The PDK used here is IHP SG13G2 with a modified .lib file: the timing, capacitance and power values were changed, while the .lef, .gds and wire RC files are unchanged. All results below are for the modified .lib, and differ from what the original PDK gives.

<file path="src/rtl/video_timing_gen.sv">
// ---------------------------------------------------------------------------
// video_timing_gen
//   Raster timing generator for the LVDS transmitter, running on DotClock.
//   Horizontal/vertical counters produce active/sync regions. A three-stage
//   pipeline (counters -> pix_req -> registered outputs) keeps every output
//   registered, so outputs are glitch-free at the serializer sampling point.
//
// Optional build macro: VIDEO_TIMING_PATTERN_EN
//   Defined:   an internal 8-bar colour pattern replaces pix_*. pix_req is
//              held low.
//   Undefined: pixels come from the upstream request/1-cycle-latency port.
//
// Ports
//   DotClock     in   pixel clock (only clock)
//   rst_n        in   asynchronous active-low reset
//   enable       in   run request, acted on only at the frame boundary
//   pix_red/green/blue in [7:0]  upstream pixel, valid the cycle after pix_req
//   pix_req      out  request for the next active pixel
//   frame_start  out  one-cycle pulse with the first DataEnable of a frame
//   HSync/VSync  out  sync pulses, active level set by HS_POL/VS_POL
//   DataEnable   out  active-video qualifier
//   Red/Green/Blue out [7:0]  pixel colour, forced to 0 outside DataEnable
// ---------------------------------------------------------------------------
module video_timing_gen #(
  parameter int H_ACTIVE = 1024,
  parameter int H_FP     = 24,
  parameter int H_SYNC   = 136,
  parameter int H_BP     = 160,
  parameter int V_ACTIVE = 768,
  parameter int V_FP     = 3,
  parameter int V_SYNC   = 6,
  parameter int V_BP     = 29,
  parameter bit HS_POL   = 1'b0,
  parameter bit VS_POL   = 1'b0
) (
  input  logic       DotClock,
  input  logic       rst_n,
  input  logic       enable,
  input  logic [7:0] pix_red,
  input  logic [7:0] pix_green,
  input  logic [7:0] pix_blue,
  output logic       pix_req,
  output logic       frame_start,
  output logic       HSync,
  output logic       VSync,
  output logic       DataEnable,
  output logic [7:0] Red,
  output logic [7:0] Green,
  output logic [7:0] Blue
);

  localparam int H_TOTAL = H_ACTIVE + H_FP + H_SYNC + H_BP;
  localparam int V_TOTAL = V_ACTIVE + V_FP + V_SYNC + V_BP;
  localparam int HW = $clog2(H_TOTAL);
  localparam int VW = $clog2(V_TOTAL);

  // Region boundaries as inclusive last values, so a region ending exactly
  // at total-1 never needs a value outside the counter width.
  localparam logic [HW-1:0] H_LAST       = HW'(H_TOTAL - 1);
  localparam logic [HW-1:0] H_ACT_LAST   = HW'(H_ACTIVE - 1);
  localparam logic [HW-1:0] H_SYNC_FIRST = HW'(H_ACTIVE + H_FP);
  localparam logic [HW-1:0] H_SYNC_LAST  = HW'(H_ACTIVE + H_FP + H_SYNC - 1);
  localparam logic [VW-1:0] V_LAST       = VW'(V_TOTAL - 1);
  localparam logic [VW-1:0] V_ACT_LAST   = VW'(V_ACTIVE - 1);
  localparam logic [VW-1:0] V_SYNC_FIRST = VW'(V_ACTIVE + V_FP);
  localparam logic [VW-1:0] V_SYNC_LAST  = VW'(V_ACTIVE + V_FP + V_SYNC - 1);

  typedef enum logic {
    ST_IDLE = 1'b0,
    ST_RUN  = 1'b1
  } state_t;

  state_t          state_reg, state_next;
  logic [HW-1:0]   h_cnt_reg, h_cnt_next;
  logic [VW-1:0]   v_cnt_reg, v_cnt_next;

  // -------------------------------------------------------------------------
  // Run control and raster counters
  // -------------------------------------------------------------------------
  always_ff @(posedge DotClock or negedge rst_n) begin
    if (!rst_n) begin
      state_reg <= ST_IDLE;
      h_cnt_reg <= '0;
      v_cnt_reg <= '0;
    end else begin
      state_reg <= state_next;
      h_cnt_reg <= h_cnt_next;
      v_cnt_reg <= v_cnt_next;
    end
  end

  always_comb begin
    state_next = state_reg;
    h_cnt_next = h_cnt_reg;
    v_cnt_next = v_cnt_reg;
    case (state_reg)
      ST_IDLE: begin
        h_cnt_next = '0;
        v_cnt_next = '0;
        if (enable) begin
          state_next = ST_RUN;
        end
      end
      ST_RUN: begin
        if (h_cnt_reg == H_LAST) begin
          h_cnt_next = '0;
          if (v_cnt_reg == V_LAST) begin
            // Frame end is the only point where enable is honoured, so a
            // frame is never cut short.
            v_cnt_next = '0;
            if (!enable) begin
              state_next = ST_IDLE;
            end
          end else begin
            v_cnt_next = v_cnt_reg + 1'b1;
          end
        end else begin
          h_cnt_next = h_cnt_reg + 1'b1;
        end
      end
      default: begin
        state_next = ST_IDLE;
        h_cnt_next = '0;
        v_cnt_next = '0;
      end
    endcase
  end

  // -------------------------------------------------------------------------
  // Stage 0: region decode. In IDLE the counters sit at 0, which would decode
  // as the first active pixel, so everything is qualified by RUN.
  // -------------------------------------------------------------------------
  logic run_s0, act_s0, hs_s0, vs_s0, first_s0;

  assign run_s0   = (state_reg == ST_RUN);
  assign act_s0   = run_s0 && (h_cnt_reg <= H_ACT_LAST) && (v_cnt_reg <= V_ACT_LAST);
  assign hs_s0    = run_s0 && (h_cnt_reg >= H_SYNC_FIRST) && (h_cnt_reg <= H_SYNC_LAST);
  assign vs_s0    = run_s0 && (v_cnt_reg >= V_SYNC_FIRST) && (v_cnt_reg <= V_SYNC_LAST);
  assign first_s0 = act_s0 && (h_cnt_reg == '0) && (v_cnt_reg == '0);

  // -------------------------------------------------------------------------
  // Stage 1: delayed qualifiers; act_d1_reg doubles as the pixel request.
  // -------------------------------------------------------------------------
  logic act_d1_reg, hs_d1_reg, vs_d1_reg, first_d1_reg;

  always_ff @(posedge DotClock or negedge rst_n) begin
    if (!rst_n) begin
      act_d1_reg   <= 1'b0;
      hs_d1_reg    <= 1'b0;
      vs_d1_reg    <= 1'b0;
      first_d1_reg <= 1'b0;
    end else begin
      act_d1_reg   <= act_s0;
      hs_d1_reg    <= hs_s0;
      vs_d1_reg    <= vs_s0;
      first_d1_reg <= first_s0;
    end
  end

  // Colour source seen by stage 2
  logic [7:0] src_red, src_green, src_blue;

`ifdef VIDEO_TIMING_PATTERN_EN
  // Bar index (h_cnt*8)/H_ACTIVE without a divider: bar_ge[gi] is set once
  // h_cnt reaches the first pixel of bar gi, i.e. ceil(gi*H_ACTIVE/8).
  logic [7:1] bar_ge;
  logic [2:0] bar_idx;
  logic [7:0] pat_red_reg, pat_green_reg, pat_blue_reg;
  logic       unused_pix;

  genvar gi;
  generate
    for (gi = 1; gi < 8; gi++) begin : g_bar
      assign bar_ge[gi] = (h_cnt_reg >= HW'((gi * H_ACTIVE + 7) / 8));
    end
  endgenerate

  always_comb begin
    bar_idx = 3'd0;
    for (int i = 1; i < 8; i++) begin
      if (bar_ge[i]) begin
        bar_idx = 3'(i);
      end
    end
  end

  // Bars white, yellow, cyan, green, magenta, red, blue, black map onto
  // inverted index bits: R = ~idx[1], G = ~idx[2], B = ~idx[0].
  always_ff @(posedge DotClock or negedge rst_n) begin
    if (!rst_n) begin
      pat_red_reg   <= 8'h00;
      pat_green_reg <= 8'h00;
      pat_blue_reg  <= 8'h00;
    end else begin
      pat_red_reg   <= {8{~bar_idx[1]}};
      pat_green_reg <= {8{~bar_idx[2]}};
      pat_blue_reg  <= {8{~bar_idx[0]}};
    end
  end

  assign unused_pix = ^{pix_red, pix_green, pix_blue};
  assign src_red    = pat_red_reg;
  assign src_green  = pat_green_reg;
  assign src_blue   = pat_blue_reg;
  assign pix_req    = 1'b0;
`else
  assign src_red    = pix_red;
  assign src_green  = pix_green;
  assign src_blue   = pix_blue;
  assign pix_req    = act_d1_reg;
`endif

  // -------------------------------------------------------------------------
  // Stage 2: registered outputs
  // -------------------------------------------------------------------------
  always_ff @(posedge DotClock or negedge rst_n) begin
    if (!rst_n) begin
      DataEnable  <= 1'b0;
      frame_start <= 1'b0;
      HSync       <= ~HS_POL;
      VSync       <= ~VS_POL;
      Red         <= 8'h00;
      Green       <= 8'h00;
      Blue        <= 8'h00;
    end else begin
      DataEnable  <= act_d1_reg;
      frame_start <= first_d1_reg;
      HSync       <= hs_d1_reg ? HS_POL : ~HS_POL;
      VSync       <= vs_d1_reg ? VS_POL : ~VS_POL;
      Red         <= act_d1_reg ? src_red   : 8'h00;
      Green       <= act_d1_reg ? src_green : 8'h00;
      Blue        <= act_d1_reg ? src_blue  : 8'h00;
    end
  end

endmodule

</file>
<file path="config.mk">
export PLATFORM = ihp-sg13g2
export DESIGN_NAME = video_timing_gen
export DESIGN_NICKNAME = d
export VERILOG_FILES = /design/src/rtl/video_timing_gen.sv
export SDC_FILE = /design/constraint.sdc
export NUM_CORES = 1
export LEC_CHECK = 0
export BUFFER_PORTS_ARGS = -buffer_cell sg13g2_buf_2
export CORE_ASPECT_RATIO = 1.1
export CORE_UTILIZATION = 34
export CTS_BUF_LIST = sg13g2_buf_4 sg13g2_buf_8
export DETAILED_ROUTE_END_ITERATION = 6
export LIB_FILES = /design/modified/sg13g2_stdcell_typ_1p20V_25C.lib
export SLEW_MARGIN = 0
export SYNTH_ARGS = -nofsm -noshare
export SYNTH_HDL_FRONTEND = slang
export SYNTH_SLANG_ARGS = --single-unit
</file>
<file path="constraint.sdc">
create_clock -name DotClock -period 3.2 [get_ports DotClock]
set_input_delay 0.32 -clock DotClock [delete_from_list [all_inputs] [get_ports DotClock]]
set_output_delay 0.32 -clock DotClock [all_outputs]
set_load 0.02 [all_outputs]
</file>
<file path="ihp-sg13g2_excerpts/config.mk">
# Some lines of ihp-sg13g2/config.mk
# The design's config.mk overrides what is set with ?=.
export DONT_USE_CELLS += \
sg13g2_lgcp_1 \
sg13g2_sighold \
sg13g2_slgcp_1 \
sg13g2_dfrbp_2
export IO_PLACER_V ?= Metal2
export IO_PLACER_H ?= Metal3
export MIN_ROUTING_LAYER    ?= Metal2
export MAX_ROUTING_LAYER    ?= Metal5
</file>
<file path="ihp-sg13g2_excerpts/tech.lef">
# Some lines of ihp-sg13g2/lef/sg13g2_tech.lef
LAYER Metal1
  TYPE ROUTING ;
  DIRECTION HORIZONTAL ;
  PITCH 0.42 ;
  WIDTH 0.16 ;
END Metal1
LAYER Metal2
  TYPE ROUTING ;
  DIRECTION VERTICAL ;
  PITCH 0.48 ;
  WIDTH 0.20 ;
END Metal2
LAYER Metal3
  TYPE ROUTING ;
  DIRECTION HORIZONTAL ;
  PITCH 0.42 ;
  WIDTH 0.20 ;
END Metal3
LAYER Metal4
  TYPE ROUTING ;
  DIRECTION VERTICAL ;
  PITCH 0.48 ;
  WIDTH 0.20 ;
END Metal4
LAYER Metal5
  TYPE ROUTING ;
  DIRECTION HORIZONTAL ;
  PITCH 0.42 ;
  WIDTH 0.20 ;
END Metal5
# Some lines of ihp-sg13g2/lef/sg13g2_stdcell.lef
SITE CoreSite
  CLASS CORE ;
  SIZE 0.48 BY 3.78 ;
END CoreSite
</file>
<file path="ihp-sg13g2_excerpts/setRC.tcl">
# Some lines of ihp-sg13g2/setRC.tcl
# Resistance in kohm and capacitance in pF, per um of wire. Final timing uses extracted values instead.
set_layer_rc -layer Metal2 -resistance 2.53519E-03 -capacitance 1.69121E-04
set_layer_rc -layer Metal3 -resistance 1.54329E-03 -capacitance 1.82832E-04
set_layer_rc -layer Metal4 -resistance 6.31424E-04 -capacitance 1.66454E-04
set_layer_rc -layer Metal5 -resistance 6.84051E-04 -capacitance 8.57431E-05
set_wire_rc -signal -resistance 2.07259E-03 -capacitance 1.73072E-04
set_wire_rc -clock -resistance 2.48603E-03 -capacitance 1.44812E-04
</file>
<file path="ihp-sg13g2_excerpts/modified/cells.lib">
/* modified .lib (not the original values) */
/* An excerpt, not the whole library; the values are the modified ones that the flow read. Cells:
   for some kinds of gate, the type with the most instances after synthesis (run 1). Some cells of
   the worst setup path after synthesis (run 1) are included. Some of that path's arcs have their
   delay table, with only the index points near the path's slews and loads. Further tables are
   examples, with their first few index points only. Everything else is left out. */
/* /design/modified/sg13g2_stdcell_typ_1p20V_25C.lib (modified) */
library (sg13g2_stdcell_typ_1p20V_25C) {
  delay_model : table_lookup;
  capacitive_load_unit (1,pf);
  leakage_power_unit : "1pW";
  time_unit : "1ns";
  voltage_unit : "1V";
  input_threshold_pct_fall : 50;
  input_threshold_pct_rise : 50;
  nom_voltage : 1.2;
  output_threshold_pct_fall : 50;
  output_threshold_pct_rise : 50;
  slew_lower_threshold_pct_fall : 20;
  slew_lower_threshold_pct_rise : 20;
  slew_upper_threshold_pct_fall : 80;
  slew_upper_threshold_pct_rise : 80;
  power_lut_template (POWER_7x7ds1) {
    variable_1 : input_transition_time;
    variable_2 : total_output_net_capacitance;
  }
  lu_table_template (TIMING_DELAY_7x7ds1) {
    variable_1 : input_net_transition;
    variable_2 : total_output_net_capacitance;
  }
  power_lut_template (passive_POWER_7x1ds1) {
    variable_1 : input_transition_time;
  }
  cell (sg13g2_a21oi_1) {
    area : 9.072;
    cell_leakage_power : 72.1205;
    pin (Y) {
      direction : "output";
      function : "!((A1*A2)+B1)";
      timing () {
        related_pin : "A2";
        timing_sense : negative_unate;
        timing_type : combinational;
        cell_rise (TIMING_DELAY_7x7ds1) {
          index_1 ("0.0186, 0.0966");
          index_2 ("0.001, 0.0234, 0.039");
          values ( \
            "0.0593411, 0.201367, 0.298942", \
            "0.0897745, 0.237208, 0.334935" \
          );
        }
      }
    }
    pin (A1) {
      direction : "input";
      capacitance : 0.00409893;
    }
    pin (A2) {
      direction : "input";
      capacitance : 0.00414731;
    }
    pin (B1) {
      direction : "input";
      capacitance : 0.00391447;
    }
  }
  cell (sg13g2_and2_1) {
    area : 9.072;
    cell_leakage_power : 61.9245;
    pin (X) {
      direction : "output";
      function : "(A*B)";
      timing () {
        related_pin : "A";
        timing_sense : positive_unate;
        timing_type : combinational;
        cell_rise (TIMING_DELAY_7x7ds1) {
          index_1 ("0.0186, 0.0966, 0.174");
          index_2 ("0.001, 0.0234");
          values ( \
            "0.0570158, 0.116171", \
            "0.084699, 0.144691", \
            "0.102865, 0.163568" \
          );
        }
      }
      internal_power () {
        related_pin : "B";
        rise_power (POWER_7x7ds1) {
          index_1 ("0.0186, 0.0966");
          index_2 ("0.001, 0.0234, 0.039");
          values ( \
            "0.0121578, 0.012784, 0.0127876", \
            "0.0117742, 0.0123348, 0.0124847" \
          );
        }
      }
    }
    pin (A) {
      direction : "input";
      capacitance : 0.00241543;
    }
    pin (B) {
      direction : "input";
      capacitance : 0.00240931;
    }
  }
  cell (sg13g2_buf_1) {
    area : 7.2576;
    cell_leakage_power : 84.9441;
    pin (X) {
      direction : "output";
      function : "A";
      timing () {
        related_pin : "A";
        timing_sense : positive_unate;
        timing_type : combinational;
        cell_rise (TIMING_DELAY_7x7ds1) {
          index_1 ("0.0186, 0.0966, 0.174");
          index_2 ("0.001, 0.0234");
          values ( \
            "0.0591441, 0.137225", \
            "0.0987394, 0.177581", \
            "0.123508, 0.203227" \
          );
        }
      }
    }
    pin (A) {
      direction : "input";
      capacitance : 0.00230866;
    }
  }
  cell (sg13g2_dfrbpq_1) {
    area : 48.9888;
    cell_leakage_power : 239.943;
    pin (Q) {
      direction : "output";
      function : "IQ";
      timing () {
        related_pin : "CLK";
        timing_sense : non_unate;
        timing_type : rising_edge;
        cell_rise (TIMING_DELAY_7x7ds1) {
          index_1 ("0.0186, 0.0966, 0.174");
          index_2 ("0.001, 0.0234");
          values ( \
            "0.189138, 0.268083", \
            "0.234598, 0.314239", \
            "0.265658, 0.345152" \
          );
        }
      }
    }
    pin (CLK) {
      direction : "input";
      capacitance : 0.00301895;
      internal_power () {
        rise_power (passive_POWER_7x1ds1) {
          index_1 ("0.0186, 0.0966, 0.174");
          values ( \
            "0.0171225, 0.0165238, 0.0165647" \
          );
        }
      }
    }
    pin (D) {
      direction : "input";
      capacitance : 0.00154739;
    }
    pin (RESET_B) {
      direction : "input";
      capacitance : 0.00554446;
    }
    ff (IQ,IQN) {
      clear : "RESET_B'";
      clocked_on : "CLK";
      next_state : "D";
    }
  }
  cell (sg13g2_inv_1) {
    area : 5.4432;
    cell_leakage_power : 39.062;
    pin (Y) {
      direction : "output";
      function : "!(A)";
      timing () {
        related_pin : "A";
        timing_sense : negative_unate;
        timing_type : combinational;
        cell_fall (TIMING_DELAY_7x7ds1) {
          index_1 ("0.0186, 0.0966, 0.174");
          index_2 ("0.001, 0.0234, 0.039");
          values ( \
            "0.023264, 0.0844134, 0.124731", \
            "0.0464305, 0.137884, 0.181914", \
            "0.058976, 0.177717, 0.229521" \
          );
        }
      }
    }
    pin (A) {
      direction : "input";
      capacitance : 0.00392841;
    }
  }
  cell (sg13g2_nand2_1) {
    area : 7.2576;
    cell_leakage_power : 38.1854;
    pin (Y) {
      direction : "output";
      function : "!(A*B)";
    }
    pin (A) {
      direction : "input";
      capacitance : 0.00401144;
    }
    pin (B) {
      direction : "input";
      capacitance : 0.00413959;
    }
  }
  cell (sg13g2_nand4_1) {
    area : 10.8864;
    pin (Y) {
      direction : "output";
      function : "!(A*B*C*D)";
      timing () {
        related_pin : "C";
        timing_sense : negative_unate;
        timing_type : combinational;
        cell_fall (TIMING_DELAY_7x7ds1) {
          index_1 ("0.3294, 0.6408, 1.263");
          index_2 ("0.001, 0.0234");
          values ( \
            "0.137298, 0.331192", \
            "0.170056, 0.404625", \
            "0.212848, 0.519561" \
          );
        }
      }
    }
    pin (A) {
      direction : "input";
      capacitance : 0.00399073;
    }
    pin (B) {
      direction : "input";
      capacitance : 0.00418437;
    }
    pin (C) {
      direction : "input";
      capacitance : 0.00421041;
    }
    pin (D) {
      direction : "input";
      capacitance : 0.00416908;
    }
  }
  cell (sg13g2_nor2_1) {
    area : 7.2576;
    cell_leakage_power : 63.0219;
    pin (Y) {
      direction : "output";
      function : "!(A+B)";
      internal_power () {
        related_pin : "B";
        rise_power (POWER_7x7ds1) {
          index_1 ("0.0186, 0.0966, 0.174");
          index_2 ("0.001, 0.0234");
          values ( \
            "0.00281261, 0.00333868", \
            "0.00270757, 0.00301975", \
            "0.0029016, 0.0029919" \
          );
        }
      }
    }
    pin (A) {
      direction : "input";
      capacitance : 0.00389207;
    }
    pin (B) {
      direction : "input";
      capacitance : 0.0037364;
    }
  }
  cell (sg13g2_nor4_2) {
    area : 21.7728;
    pin (Y) {
      direction : "output";
      function : "!(A+B+C+D)";
      timing () {
        related_pin : "C";
        timing_sense : negative_unate;
        timing_type : combinational;
        cell_rise (TIMING_DELAY_7x7ds1) {
          index_1 ("0.0186, 0.0966, 0.174");
          index_2 ("0.001, 0.0468, 0.078");
          values ( \
            "0.0823406, 0.329855, 0.495853", \
            "0.103649, 0.353366, 0.519866", \
            "0.117972, 0.375225, 0.54194" \
          );
        }
      }
    }
    pin (A) {
      direction : "input";
      capacitance : 0.00737137;
    }
    pin (B) {
      direction : "input";
      capacitance : 0.00731796;
    }
    pin (C) {
      direction : "input";
      capacitance : 0.00726024;
    }
    pin (D) {
      direction : "input";
      capacitance : 0.00708348;
    }
  }
  cell (sg13g2_o21ai_1) {
    area : 9.072;
    cell_leakage_power : 64.5864;
    pin (Y) {
      direction : "output";
      function : "!((A1+A2)*B1)";
      timing () {
        related_pin : "A1";
        timing_sense : negative_unate;
        timing_type : combinational;
        cell_rise (TIMING_DELAY_7x7ds1) {
          index_1 ("0.0186, 0.0966, 0.174");
          index_2 ("0.001, 0.0234");
          values ( \
            "0.0748625, 0.250462", \
            "0.10679, 0.286756", \
            "0.12755, 0.317817" \
          );
        }
      }
    }
    pin (A1) {
      direction : "input";
      capacitance : 0.00451788;
    }
    pin (A2) {
      direction : "input";
      capacitance : 0.0044764;
    }
    pin (B1) {
      direction : "input";
      capacitance : 0.0043009;
    }
  }
  cell (sg13g2_or3_1) {
    area : 12.7008;
    cell_leakage_power : 84.1269;
    pin (X) {
      direction : "output";
      function : "(A+B+C)";
      timing () {
        related_pin : "C";
        timing_sense : positive_unate;
        timing_type : combinational;
        cell_fall (TIMING_DELAY_7x7ds1) {
          index_1 ("0.0966, 0.174, 0.3294");
          index_2 ("0.001, 0.0234");
          values ( \
            "0.21761, 0.333681", \
            "0.253122, 0.371206", \
            "0.307054, 0.428519" \
          );
        }
      }
    }
    pin (A) {
      direction : "input";
      capacitance : 0.00246452;
    }
    pin (B) {
      direction : "input";
      capacitance : 0.00240125;
    }
    pin (C) {
      direction : "input";
      capacitance : 0.00228293;
    }
  }
  cell (sg13g2_xor2_1) {
    area : 14.5152;
    cell_leakage_power : 123.827;
    pin (X) {
      direction : "output";
      function : "(A^B)";
      timing () {
        related_pin : "A";
        timing_sense : non_unate;
        timing_type : combinational;
        cell_rise (TIMING_DELAY_7x7ds1) {
          index_1 ("0.0186, 0.0966, 0.174");
          index_2 ("0.001, 0.0234, 0.039");
          values ( \
            "0.0816294, 0.265027, 0.390636", \
            "0.121402, 0.311036, 0.437054", \
            "0.145741, 0.349766, 0.476838" \
          );
        }
      }
    }
    pin (A) {
      direction : "input";
      capacitance : 0.00620489;
    }
    pin (B) {
      direction : "input";
      capacitance : 0.00554646;
    }
  }
}
</file>
Results with the modified .lib:
Word-level counts from Yosys, hierarchy flattened
Index checks and enable logic that the tools add are counted.
{ "totals": {"ff_bits": 54, "inputBits": 27, "wordCells": 50} }
{ "classes": {"add_sub_neg": 2, "magnitude_cmp": 6, "eq_ne": 3, "mux": 14, "n_bitwise": 1, "n_reduce_logical": 10} }
{ "ops": {"columns": ["cell", "count"], "rows": [
  ["$mux W8", 3],
  ["$pmux W11 S2", 1],
  ["$le A10 B10 Y1 const B", 2],
  ["$mux W10", 2],
  ["$pmux W10 S2", 1],
  ["$add A11 B1 Y11 const B", 1],
  ["$eq A11 B11 Y1 const B", 1],
  ["$ge A11 B11 Y1 const B", 1],
  ["$le A11 B10 Y1 const B", 1],
  ["$le A11 B11 Y1 const B", 1],
  ["$logic_not A11 Y1", 1],
  ["$mux W11", 1],
  ["$add A10 B1 Y10 const B", 1],
  ["$eq A10 B10 Y1 const B", 1],
  ["$ge A10 B10 Y1 const B", 1],
  ["$logic_not A10 Y1", 1],
  ["$logic_and A1 B1 Y1", 8],
  ["$mux W1", 5],
  ["$ne A2 B1 Y1 const B", 1],
  ["$pmux W1 S2", 1],
  ["$not A1 Y1", 1]
]} }

Depth between registers and ports, before layout
Gate-level depths: netlist (run 1).
{ "depth": {"word_depth": 5, "mapped_depth": 7, "mapped_depth_nobuf": 5} }

Least setup slack after synthesis (run 1)
Ideal clock, no wire load.
{ "synth_timing": {"path_type": "register to register", "start": "register h_cnt_reg[10]", "end": "register v_cnt_reg[9]", "setup_time_ps": 161, "arrival_ps": 1237, "required_time_ps": 3039, "path_slack_ps": 1802, "stages_incl_launch_ff": 6, "path_buffers": 0, "period_less_slack_ps": 1398, "cell_sequence": "dfrbpq_1 inv_1 nor4_2 nand4_1 or3_1 a21oi_1"} }
{ "synth_via": {"elab_chain_cells": 2} }
{ "synth_lines": {"columns": ["element", "line_no", "source"], "rows": [
  ["start: declaration", "74", "logic [HW-1:0] h_cnt_reg, h_cnt_next;"],
  ["start signal: assignment", "87", "h_cnt_reg <= h_cnt_next;"],
  ["$eq A11 B11 Y1", "105", "if (h_cnt_reg == H_LAST) begin"],
  ["$ne A2 B1 Y1 (no source line)", null, null],
  ["end signal: assignment", "88", "v_cnt_reg <= v_cnt_next;"],
  ["end: declaration", "75", "logic [VW-1:0] v_cnt_reg, v_cnt_next;"]
]} }
No other way between the ends.
A chain may end at the register's enable or synchronous reset.

Worst setup path in the final report (run 1)
{ "layout_timing": {"start": "register h_cnt_reg[0]", "end": "register v_cnt_reg[7]"} }
Same word-level chain as after synthesis.

Cells and area after synthesis (run 1), for the excerpt's cell types
{ "synth_cells_by_type": {"columns": ["lib_cell", "count", "total_area_um2"], "rows": [
  ["dfrbpq_1", 54, 2645.4],
  ["and2_1", 29, 263.1],
  ["nor2_1", 20, 145.2],
  ["xor2_1", 10, 145.2],
  ["nand2_1", 10, 72.6],
  ["nand4_1", 7, 76.2],
  ["buf_1", 7, 50.8],
  ["o21ai_1", 6, 54.4],
  ["inv_1", 6, 32.7],
  ["or3_1", 4, 50.8],
  ["a21oi_1", 4, 36.3],
  ["nor4_2", 1, 21.8],
  ["types not in the excerpt (11)", 35, 399.1],
  ["total", 193, 3993.5]
]} }

Worst setup path after synthesis (run 1), arc by arc
Ideal clock, no wire load.
{ "synth_launch": {"path_type": "register to register", "launch_clock_arrival_ns": 0.0000} }
{ "synth_arcs": {"columns": ["lib_cell", "arc", "edge_in_out", "input_slew_ns", "output_load_pF", "arc_delay_ns"], "rows": [
  ["dfrbpq_1", "CLK->Q", "rise->rise", 0.0000, 0.0221, 0.2525],
  ["inv_1", "A->Y", "rise->fall", 0.1188, 0.0072, 0.0776],
  ["nor4_2", "C->Y", "fall->rise", 0.0546, 0.0426, 0.3178],
  ["nand4_1", "C->Y", "rise->fall", 0.3689, 0.0119, 0.2382],
  ["or3_1", "C->X", "fall->fall", 0.1785, 0.0041, 0.2710],
  ["a21oi_1", "A2->Y", "fall->rise", 0.0622, 0.0015, 0.0798]
]} }
{ "synth_path_end": {"arrival_ns": 1.2370, "required_time_ns": 3.0394, "path_slack_ns": 1.8024} }

Results with the modified .lib:
==> results by group, run 1 <==
Timing
  – Final Setup Violations: 0
  – Hold Violations, Final: 0
  – Worst-Margin Slew: 0.366 ns
  – RSZ-0062 raised after global routing: false
  – Final min period: 1.68 ns
  – Skew final: 0.00452 ns
  – Crit share post-route: 52.5%
  – Setup_tns: 0 ns
  – Max-fanout violation count: 0
  – Fmax: 596 MHz
  – Max-slew violation count: 0
  – PnR worst setup slack: 1.52 ns
  – Relative slew margins: 85.4%

Floorplanning
  – Core Rows: 29
  – Die X-Extent: 138 µm
  – Die Y: 149 µm
  – Initial core utilization: 35.5%
  – Io pins: 56
  – Area of the die: 20,600 µm²
  – Well Taps: 0
  – Core Area: 11,300 µm²

Synth
  – Post-synthesis simple-gate area fraction: 22.3%
  – Sequential fraction of the synthesis area: 66.2%
  – Top post-synthesis cells by count: 54 x dfrbpq_1, 29 x and2_1, 20 x nor2_1
  – Cell with the most instances after synthesis: dfrbpq_1
  – Mux share of post-synthesis cell area: 0%
  – Top FF cell, synth: dfrbpq_1
  – Syn_area_per_cell: 20.7 µm²
  – Synth top area share: 66.2%
  – Largest family of logic cells by synthesized area: simple AND/OR/NAND/NOR gates
  – Compound-Gate Fraction of Synth Area: 2.54%
  – #FFs+latches synth: 54
  – Synth warnings: 1
  – Yosys cell types: 23
  – Mapped Cells: 193
  – Netlist Area Pre-Place: 3990 µm²
  – Top post-synthesis cells by area: dfrbpq_1 66%, and2_1 6.6%, nor2_1 3.6%, xor2_1 3.6%, xnor2_1 2.2%
  – Xor/xnor cell area share of the yosys netlist: 5.82%
  – Syn nets: 220
  – Synth area leader: dfrbpq_1

Cells and area
  – Share of cells above drive strength 1: 25.3%
  – Fin nets: 292
  – Diode count: 0
  – Syn-to-layout area delta: 17.1%
  – Largest register FFs: 11
  – Multi-input gate area: 1220 µm²
  – Sequential cell area: 2650 µm²
  – Fill count: 684

Worst setup path
  – WS Path Type: flip-flop to flip-flop
  – Critical Path Sink: v_cnt_reg[7]$_DFFE_PN0P_
  – Crit-path max FO: 6
  – R2R setup slack: 1.52 ns
  – R2R Path Start: h_cnt_reg[0]$_DFF_PN0_
  – CP startpoint: h_cnt_reg[0]$_DFF_PN0_
  – Reg-to-Reg End: v_cnt_reg[7]$_DFFE_PN0P_
  – Crit path DAT: 1.80 ns
  – Crit path capture type: flip-flop
  – R2r worst-path depth: 6
  – Startpoint class of the critical path: flip-flop
  – Worst EP required: 3.32 ns

Clock tree
  – Postcts setup bufs: 0
  – Clock sinks: 54
  – H-tree depth: 3
  – Root Buffer: buf_4
  – Num CTS Buffers: 9
  – CTS tree: done
  – Post-CTS Hold Buffers: 0
  – Reg clk slew, reported paths: 0.06 ns
  – Clock Latency Late Sink: 0.29 ns
  – Maximum clock path buffer count: 2
  – Cts repair resizes: 0

GRT
  – Vias in the first global route: 1,564
  – Initial antenna violation count: 0
  – First-pass GRT wire length: 10,000 µm
  – Largest net degree at the start of global routing: 9
  – Aggregate global routing overflow: 0
  – Gr usage total: 4.46%

Detailed routing
  – DRT antenna net count: 0
  – Initial DRT Pass Iterations: 4
  – WL Metal3: 3080 µm
  – Routed length on Metal4: 74 µm
  – Vias post-DR: 1,519
  – DRC viols: 0
  – Avg WL per Cell: 24.5 µm
  – Uppermost layer routed: Metal4
  – Vias per cell: 5.73
  – Drt total wl: 6490 µm
  – Detailed Route Iter0 Violations: 68
  – Metal2 wire length: 3340 µm

Placement
  – RD Place Congestion: 0.545
  – Dpl hpwl: 5060 µm
  – Pre-CTS setup slack: 1.54 ns
  – # port buffers: 55

Power and ir drop
  – Static Leak: 248 nW
  – Pwr/cell area: 368 nW/µm²
  – Max IR drop VDD: 2.24 mV

Run status
  – Outcome: finished clean

Run
  – Total of max-cap violations: 0

Worst hold path
  – Hold WC Path Type: input port to flip-flop
## layout by cell type (no fill, tap or decap), drive strengths merged
cell type | Yosys | layout
a22oi | 1 | 1
nor4 | 4 | 4
or3 | 4 | 4
inv | 6 | 6
nor3 | 4 | 4
nand3b | 1 | 1
xor2 | 10 | 10
and4 | 3 | 3
a21oi | 4 | 4
dfrbpq | 54 | 54
nand2b | 4 | 4
buf | 10 | 82
nand4 | 7 | 7
o21ai | 6 | 6
nor2 | 20 | 20
xnor2 | 6 | 6
and2 | 29 | 29
and3 | 2 | 2
nand3 | 8 | 8
nand2 | 10 | 10
## logic make-up (layout without fill, tap and decap cells)
| kind of cell | Yosys count | after routing |
|---|---|---|
| simple gates | 96 | 96 |
| flops | 54 | 54 |
| xor+xnor | 16 | 16 |
| buf+inv | 16 | 88 |
| compound gates | 11 | 11 |
## worst min-delay path by stage
stage | startpoint | endpoint | slack (ns) | cells past startpoint
3_5_place_dp | first_d1_reg$_DFF_PN0_ | frame_start$_DFF_PN0_ | 0.22 | 0
5_1_grt | pix_red[4] | Red[4]$_DFF_PN0_ | 0.15 | 2
4_1_cts | pix_red[0] | Red[0]$_DFF_PN0_ | 0.18 | 2
2_1_floorplan | hs_d1_reg$_DFF_PN0_ | HSync$_DFF_PN1_ | 0.22 | 0
6_report | pix_green[1] | Green[1]$_DFF_PN0_ | 0.19 | 2
3_3_place_gp | hs_d1_reg$_DFF_PN0_ | HSync$_DFF_PN1_ | 0.23 | 0
## routing by layer
metal / global-route usage (%) / vias to the layer above
Metal4: 0 / 0
Metal1: - / 825
Metal3: 7.34 / 16
Metal5: 0 / -
Metal2: 11.0 / 678
## report_power, final
part	total [mW]	internal, mW	switching [mW]
Sequential	1.40	1.40	0.00204
Clock	0.272	0.132	0.140
Combinational	0.0510	0.0257	0.0253
Total	1.72	1.55	0.167
## stage by stage
stage / total power, mW / cells / utilization [%] / hold WS [ns] / cell area, µm²
detailed placement: 1.47 / 254 / 40.1 / 0.225 / 4520
floorplan: 1.44 / 193 / - / 0.224 / 3990
CTS: 1.73 / 265 / 41.5 / 0.178 / 4680
finish: 1.72 / 265 / 41.5 / 0.190 / 4680
global placement: 1.47 / 254 / 40.1 / 0.225 / 4520
global route: 1.76 / 265 / 41.5 / 0.147 / 4680
## critical path, stage by stage (launching register included)
cell and delay (ns):
dfrbpq_1 0.29, and3_1 0.17, and4_1 0.23, buf_1 0.22, nand4_1 0.21, or3_1 0.28
a21oi_1 0.10
## final cells by class
class | count | share of cell area [%]
clock buffers | 11 | 3.41
inverters | 6 | 0.698
multi-input cells | 123 | 26.2
flip-flops and latches | 54 | 56.6
repair buffers | 71 | 13.2
No activity file was read; power rests on OpenSTA's default activity.
==> run 2: changes to the inputs <==
clock period = 1.65 ns   (was 3.2 ns; I/O delays follow)
Results with the modified .lib:
==> results by group, run 2 (synthesized netlist as in run 1, its figures left out) <==
Run status
  – Outcome: finished clean

Cells and area
  – Fin area: 5030 µm² (+7.6%)
  – Fill count: 670 (-2.0%)
  – Commonest non-fill, non-tap cell in the layout: buf_2
  – Commonest non-fill, non-tap cells in the layout: 56 x buf_2, 54 x dfrbpq_1, 29 x and2_1, 20 x nor2_1, 19 x dlygate4sd3_1
  – Fin nets: 315 (+7.9%)
  – Largest register FFs: 11 (unchanged)
  – Share of cells above drive strength 1: 24.0% (-1.3 points)
  – Syn-to-layout area delta: 26.0%
  – Diode count: 0 (unchanged)

Power and ir drop
  – Static Leak: 241 nW (-2.9%)
  – Pwr/cell area: 671 nW/µm² (+82%)
  – Combinational share of power: 3.9% (+0.9 points)
  – Reg power frac: 80.2% (-1.0 points)
  – Max IR drop VDD: 4.88 mV (+120%)
  – Total internal power: 3.04 mW (+96%)
  – Sw Ratio: 10.0% (+0.32 points)
  – Switching pwr: 0.339 mW (+100%)
  – Clock network power share: 15.9% (about the same)

GRT
  – Gr usage total: 4.58% (+0.12 points)
  – First-pass GRT wire length: 10,300 µm (+2.3%)
  – Vias in the first global route: 1,641 (+4.9%)
  – Initial antenna violation count: 0 (unchanged)
  – Aggregate global routing overflow: 0 (unchanged)
  – Largest net degree at the start of global routing: 9 (unchanged)

Timing
  – Skew final: 0.00835 ns (+0.00383 ns)
  – Final Setup Violations: 0 (unchanged)
  – Max-fanout violation count: 0 (unchanged)
  – Relative slew margins: 88.1% (+2.7 points)
  – Crit share post-route: 88.6% (+36 points)
  – Final min period: 1.46 ns (-0.216 ns)
  – Setup_tns: 0 ns (unchanged)
  – Hold Violations, Final: 0 (unchanged)
  – RSZ-0062 raised after global routing: false
  – Worst-Margin Slew: 0.298 ns (-0.0677 ns)
  – Fmax: 684 MHz (+15%)
  – Max-slew violation count: 0 (unchanged)

Detailed routing
  – Detailed Route Iter0 Violations: 72 (+5.9%)
  – Vias per cell: 5.55 (-3.3%)
  – DRC viols: 0 (unchanged)
  – DRT antenna net count: 0 (unchanged)
  – Vias post-DR: 1,597 (+5.1%)
  – Initial DRT Pass Iterations: 4 (unchanged)
  – Avg WL per Cell: 23.5 µm (-4.2%)
  – Drt total wl: 6760 µm (+4.1%)

Clock tree
  – CTS tree: done
  – Clock Latency Late Sink: 0.29 ns (about the same)
  – Root Buffer: buf_4
  – Clock sinks: 54 (unchanged)
  – Reg clk slew, reported paths: 0.06 ns (about the same)
  – H-tree depth: 3 (unchanged)
  – Maximum clock path buffer count: 2 (unchanged)
  – Cts repair resizes: 0 (unchanged)
  – Post-CTS Hold Buffers: 0 (unchanged)
  – Postcts setup bufs: 0 (unchanged)
  – Num CTS Buffers: 9 (unchanged)

Worst setup path
  – Crit path DAT: 1.62 ns (-0.18 ns)
  – Worst EP required: 1.81 ns (-1.51 ns)
  – CP max stage delay: 0.28 ns (about the same)
  – R2R Path Start: h_cnt_reg[1]$_DFF_PN0_
  – CP startpoint: h_cnt_reg[1]$_DFF_PN0_
  – Critical path cell sequence: and3_1 -> and4_1 -> buf_1 -> nand4_1 -> xnor2_1 -> and3_1
  – Startpoint class of the critical path: flip-flop
  – Slowest CP cell: dfrbpq_1
  – CP Buf/Inv Count: 1 (unchanged)
  – WS Path Type: flip-flop to flip-flop
  – Critical path's top delay family: simple AND/OR/NAND/NOR gates
  – Crit path capture type: flip-flop
  – Crit-path max FO: 7 (+1)
  – Crit-path most repeated cell: and3_1

Floorplanning
  – Well Taps: 0 (unchanged)
  – Core Area: 11,300 µm² (unchanged)
  – Area of the die: 20,600 µm² (unchanged)
  – Core Rows: 29 (unchanged)
  – Die X-Extent: 138 µm (unchanged)
  – Io pins: 56 (unchanged)
  – Initial core utilization: 35.5% (unchanged)
  – Die Y: 149 µm (unchanged)

Placement
  – Dpl hpwl: 5040 µm (-0.47%)
  – Placed Area: 4560 µm² (+1.0%)
  – # port buffers: 55 (unchanged)
  – RD Place Congestion: 0.546 (about the same)

Run
  – Total of max-cap violations: 0 (unchanged)

Worst hold path
  – Min-delay src: pix_red[7]
  – Hold WC Path Type: input port to flip-flop
run 2: worst paths after layout:
kind,slack [ns],endpoint,cells after the start
setup reg to reg,0.19,h_cnt_reg[10]$_DFF_PN0_,6
max in group asynchronous,0.97,Blue[5]$_DFF_PN0_,3
hold reg to reg,0.24,frame_start$_DFF_PN0_,0
hold / removal,0.03,Red[7]$_DFF_PN0_,2
min in group asynchronous,0.20,h_cnt_reg[1]$_DFF_PN0_,1
setup / recovery,0.19,h_cnt_reg[10]$_DFF_PN0_,6
run 2: area by class of cell:
type / instances / area, µm² / area share (%)
flip-flops and latches: 54 / 2650 / 52.6
repair buffers: 94 / 973 / 19.3
clock buffers: 11 / 160 / 3.17
inverters: 6 / 32.7 / 0.649
multi-input cells: 123 / 1220 / 24.3
run 2: power by group through the flow:
stage               combinational (mW)  sequential, mW  clock [mW]
floorplan                       0.0176            2.77           0
global placement                 0.103            2.75           0
CTS                              0.105            2.71       0.556
global route                     0.141            2.71       0.608
detailed placement               0.104            2.75           0
finish                           0.131            2.71       0.537
run 2: per-layer routing:
layer   up-vias  routed length, µm  global-route usage (%)
Metal5        -                  0                       0
Metal3       14               3130                    7.66
Metal1      873                  -                       -
Metal2      710               3560                    11.1
Metal4        0                 66                       0
run 2: stage by stage:
stage	setup slack, ns	hold WS, ns	instances	util [%]	total power, mW
2_1_floorplan	0.252	0.224	193	-	2.79
3_3_place_gp	0.250	0.226	258	40.5	2.86
3_5_place_dp	0.232	0.228	258	40.5	2.86
4_1_cts	0.193	0.00972	269	41.9	3.37
5_1_grt	0.0699	0.00138	288	44.7	3.45
6_report	0.187	0.0314	288	44.7	3.38
run 2: worst reg2reg max path, stage by stage, from the launching register on:
cell and delay [ns]:
dfrbpq_1 0.28, and3_1 0.17, and4_1 0.22, buf_1 0.23, nand4_1 0.17, xnor2_1 0.14, and3_1 0.12
==> run 3: changes to the inputs <==
CTS_CLUSTER_DIAMETER = 100   (was not set)
clock period = 1.2 ns   (was 1.65 ns; I/O delays follow)
Results with the modified .lib:
==> results by group, run 3 (synthesized netlist as in run 1, its figures left out) <==
Run status
  – Outcome: complete, but fails checks
  – Violated checks: setup timing

Worst setup path
  – Worst EP required: 1.36 ns (-0.45 ns)
  – Critical path's top delay family: simple AND/OR/NAND/NOR gates
  – CP Buf/Inv Count: 1 (unchanged)
  – CP max stage delay: 0.29 ns (about the same)
  – Crit path DAT: 1.42 ns (-0.20 ns)
  – Crit-path max FO: 6 (-1)
  – R2R setup slack: -0.05 ns (-0.24 ns)
  – Critical path cell sequence: or3_1 -> nor4_2 -> nand3_1 -> o21ai_1 -> buf_4 -> nand2b_1
  – WS Path Type: flip-flop to flip-flop
  – Crit path capture type: flip-flop
  – Startpoint class of the critical path: flip-flop
  – Slowest CP cell: or3_1

GRT
  – Gr usage total: 5.26% (+0.68 points)
  – First-pass GRT wire length: 12,000 µm (+17%)
  – Largest net degree at the start of global routing: 9 (unchanged)
  – Aggregate global routing overflow: 0 (unchanged)
  – Initial antenna violation count: 0 (unchanged)
  – Vias in the first global route: 1,845 (+12%)

Timing
  – Worst-Margin Slew: 0.277 ns (-0.0209 ns)
  – Relative slew margins: 89.0% (+0.84 points)
  – Max-slew violation count: 0 (unchanged)
  – PnR worst setup slack: -0.0535 ns (-0.241 ns)
  – Final min period: 1.25 ns (-0.209 ns)
  – Hold Violations, Final: 0 (unchanged)
  – Fmax: 798 MHz (+17%)
  – Setup_tns: -0.356 ns (-0.356 ns)
  – Max-fanout violation count: 0 (unchanged)
  – Crit share post-route: 104% (+16 points)
  – RSZ-0062 raised after global routing: true
  – Skew final: 0.0140 ns (+0.00562 ns)
  – Final Setup Violations: 10 (+10)

Clock tree
  – Num CTS Buffers: 9 (unchanged)
  – H-tree depth: 3 (unchanged)
  – Clock sinks: 54 (unchanged)
  – Clock Latency Late Sink: 0.29 ns (about the same)
  – Maximum clock path buffer count: 2 (unchanged)
  – CTS tree: done
  – Root Buffer: buf_4
  – Reg clk slew, reported paths: 0.07 ns (about the same)

Cells and area
  – Commonest non-fill, non-tap cell in the layout: buf_2
  – Finished Layout Cells: 339 (+18%)
  – Fin area: 5570 µm² (+11%)
  – Fill count: 638 (-4.8%)
  – Largest register FFs: 11 (unchanged)
  – Syn-to-layout area delta: 39.6%
  – Commonest non-fill, non-tap cells in the layout: 64 x buf_2, 50 x dfrbpq_1, 47 x buf_1, 29 x and2_1, 25 x dlygate4sd3_1
  – Share of cells above drive strength 1: 28.0% (+4.1 points)
  – Diode count: 0 (unchanged)
  – Multi-input gate area: 1250 µm² (+2.1%)
  – Fin nets: 361 (+15%)
  – Sequential cell area: 2650 µm² (+0.27%)

Detailed routing
  – Drt total wl: 7610 µm (+13%)
  – DRT antenna net count: 0 (unchanged)
  – Vias per cell: 5.18 (-6.6%)
  – Avg WL per Cell: 22.4 µm (-4.4%)
  – Initial DRT Pass Iterations: 4 (unchanged)
  – Detailed Route Iter0 Violations: 93 (+29%)
  – Vias post-DR: 1,756 (+10%)
  – DRC viols: 0 (unchanged)

Floorplanning
  – Die X-Extent: 138 µm (unchanged)
  – Area of the die: 20,600 µm² (unchanged)
  – Initial core utilization: 35.5% (unchanged)
  – Core Rows: 29 (unchanged)
  – Io pins: 56 (unchanged)
  – Die Y: 149 µm (unchanged)
  – Well Taps: 0 (unchanged)
  – Core Area: 11,300 µm² (unchanged)

Placement
  – Pre-CTS setup slack: -0.0921 ns (-0.324 ns)
  – # port buffers: 55 (unchanged)
  – Placed cells: 291 (+13%)
  – RD Place Congestion: 0.547 (+0.22%)
  – Placed Area: 4830 µm² (+5.8%)
  – Dpl hpwl: 5350 µm (+6.1%)

Power and ir drop
  – Pwr/cell area: 868 nW/µm² (+29%)
  – Max IR drop VDD: 13.6 mV (+180%)
  – Static Leak: 229 nW (-4.9%)
  – Final Power: 4.84 mW (+43%)

Worst hold path
  – Hold WC Path Type: input port to async pin

Run
  – Total of max-cap violations: 0 (unchanged)
-- run 3: changes by cell type in the layout (fill, tap and decap cells not counted), sizes merged --
cell / previous run / this run
buf: 86 / 131
dlygate4sd3: 19 / 25
-- run 3: power breakdown --
group	total [mW]	switching (mW)	internal, mW
registers	3.73	0.00608	3.72
logic	0.201	0.0794	0.121
clock network	0.913	0.405	0.509
-- run 3: final cells by class --
cell class	count	area share (%)
flip-flops and latches	54	47.6
clock buffers	16	4.17
repair buffers	140	25.2
inverters	6	0.618
multi-input cells	123	22.4
-- run 3: path summary, 6_finish.rpt --
kind,cells past startpoint,to,startpoint
setup / recovery,6,run_s0$_DFF_PN0_,v_cnt_reg[4]$_DFFE_PN0P_
hold / removal,2,h_cnt_reg[0]$_DFF_PN0_,rst_n
setup reg to reg,6,run_s0$_DFF_PN0_,v_cnt_reg[4]$_DFFE_PN0P_
hold reg to reg,0,frame_start$_DFF_PN0_,first_d1_reg$_DFF_PN0_
max in group asynchronous,3,Blue[0]$_DFF_PN0_,rst_n
min in group DotClock,0,frame_start$_DFF_PN0_,first_d1_reg$_DFF_PN0_
-- run 3: per-stage QoR --
| step | hold slack, ns | util (%) |
|---|---|---|
| 2_1_floorplan | 0.207 | - |
| 5_1_grt | 0.117 | 49.5 |
| 4_1_cts | 0.133 | 49.0 |
| 3_3_place_gp | 0.224 | 42.9 |
| 3_5_place_dp | 0.227 | 42.9 |
| 6_report | 0.139 | 49.5 |
-- run 3: what timing repair did --
action | CTS | global route
setup endpoints to repair | 14 | 14
hold endpoints to repair | 25 | 0
pin swaps | 6 | 6
gates resized for setup | 7 | 5
setup buffers | 2 | 6
hold buffers | 25 | 0
-- run 3: per-layer routing --
layer	GRT usage (%)	routed length (µm)
Metal2	13.9	4260
Metal3	7.99	3270
Metal4	0	76
Metal5	0	0
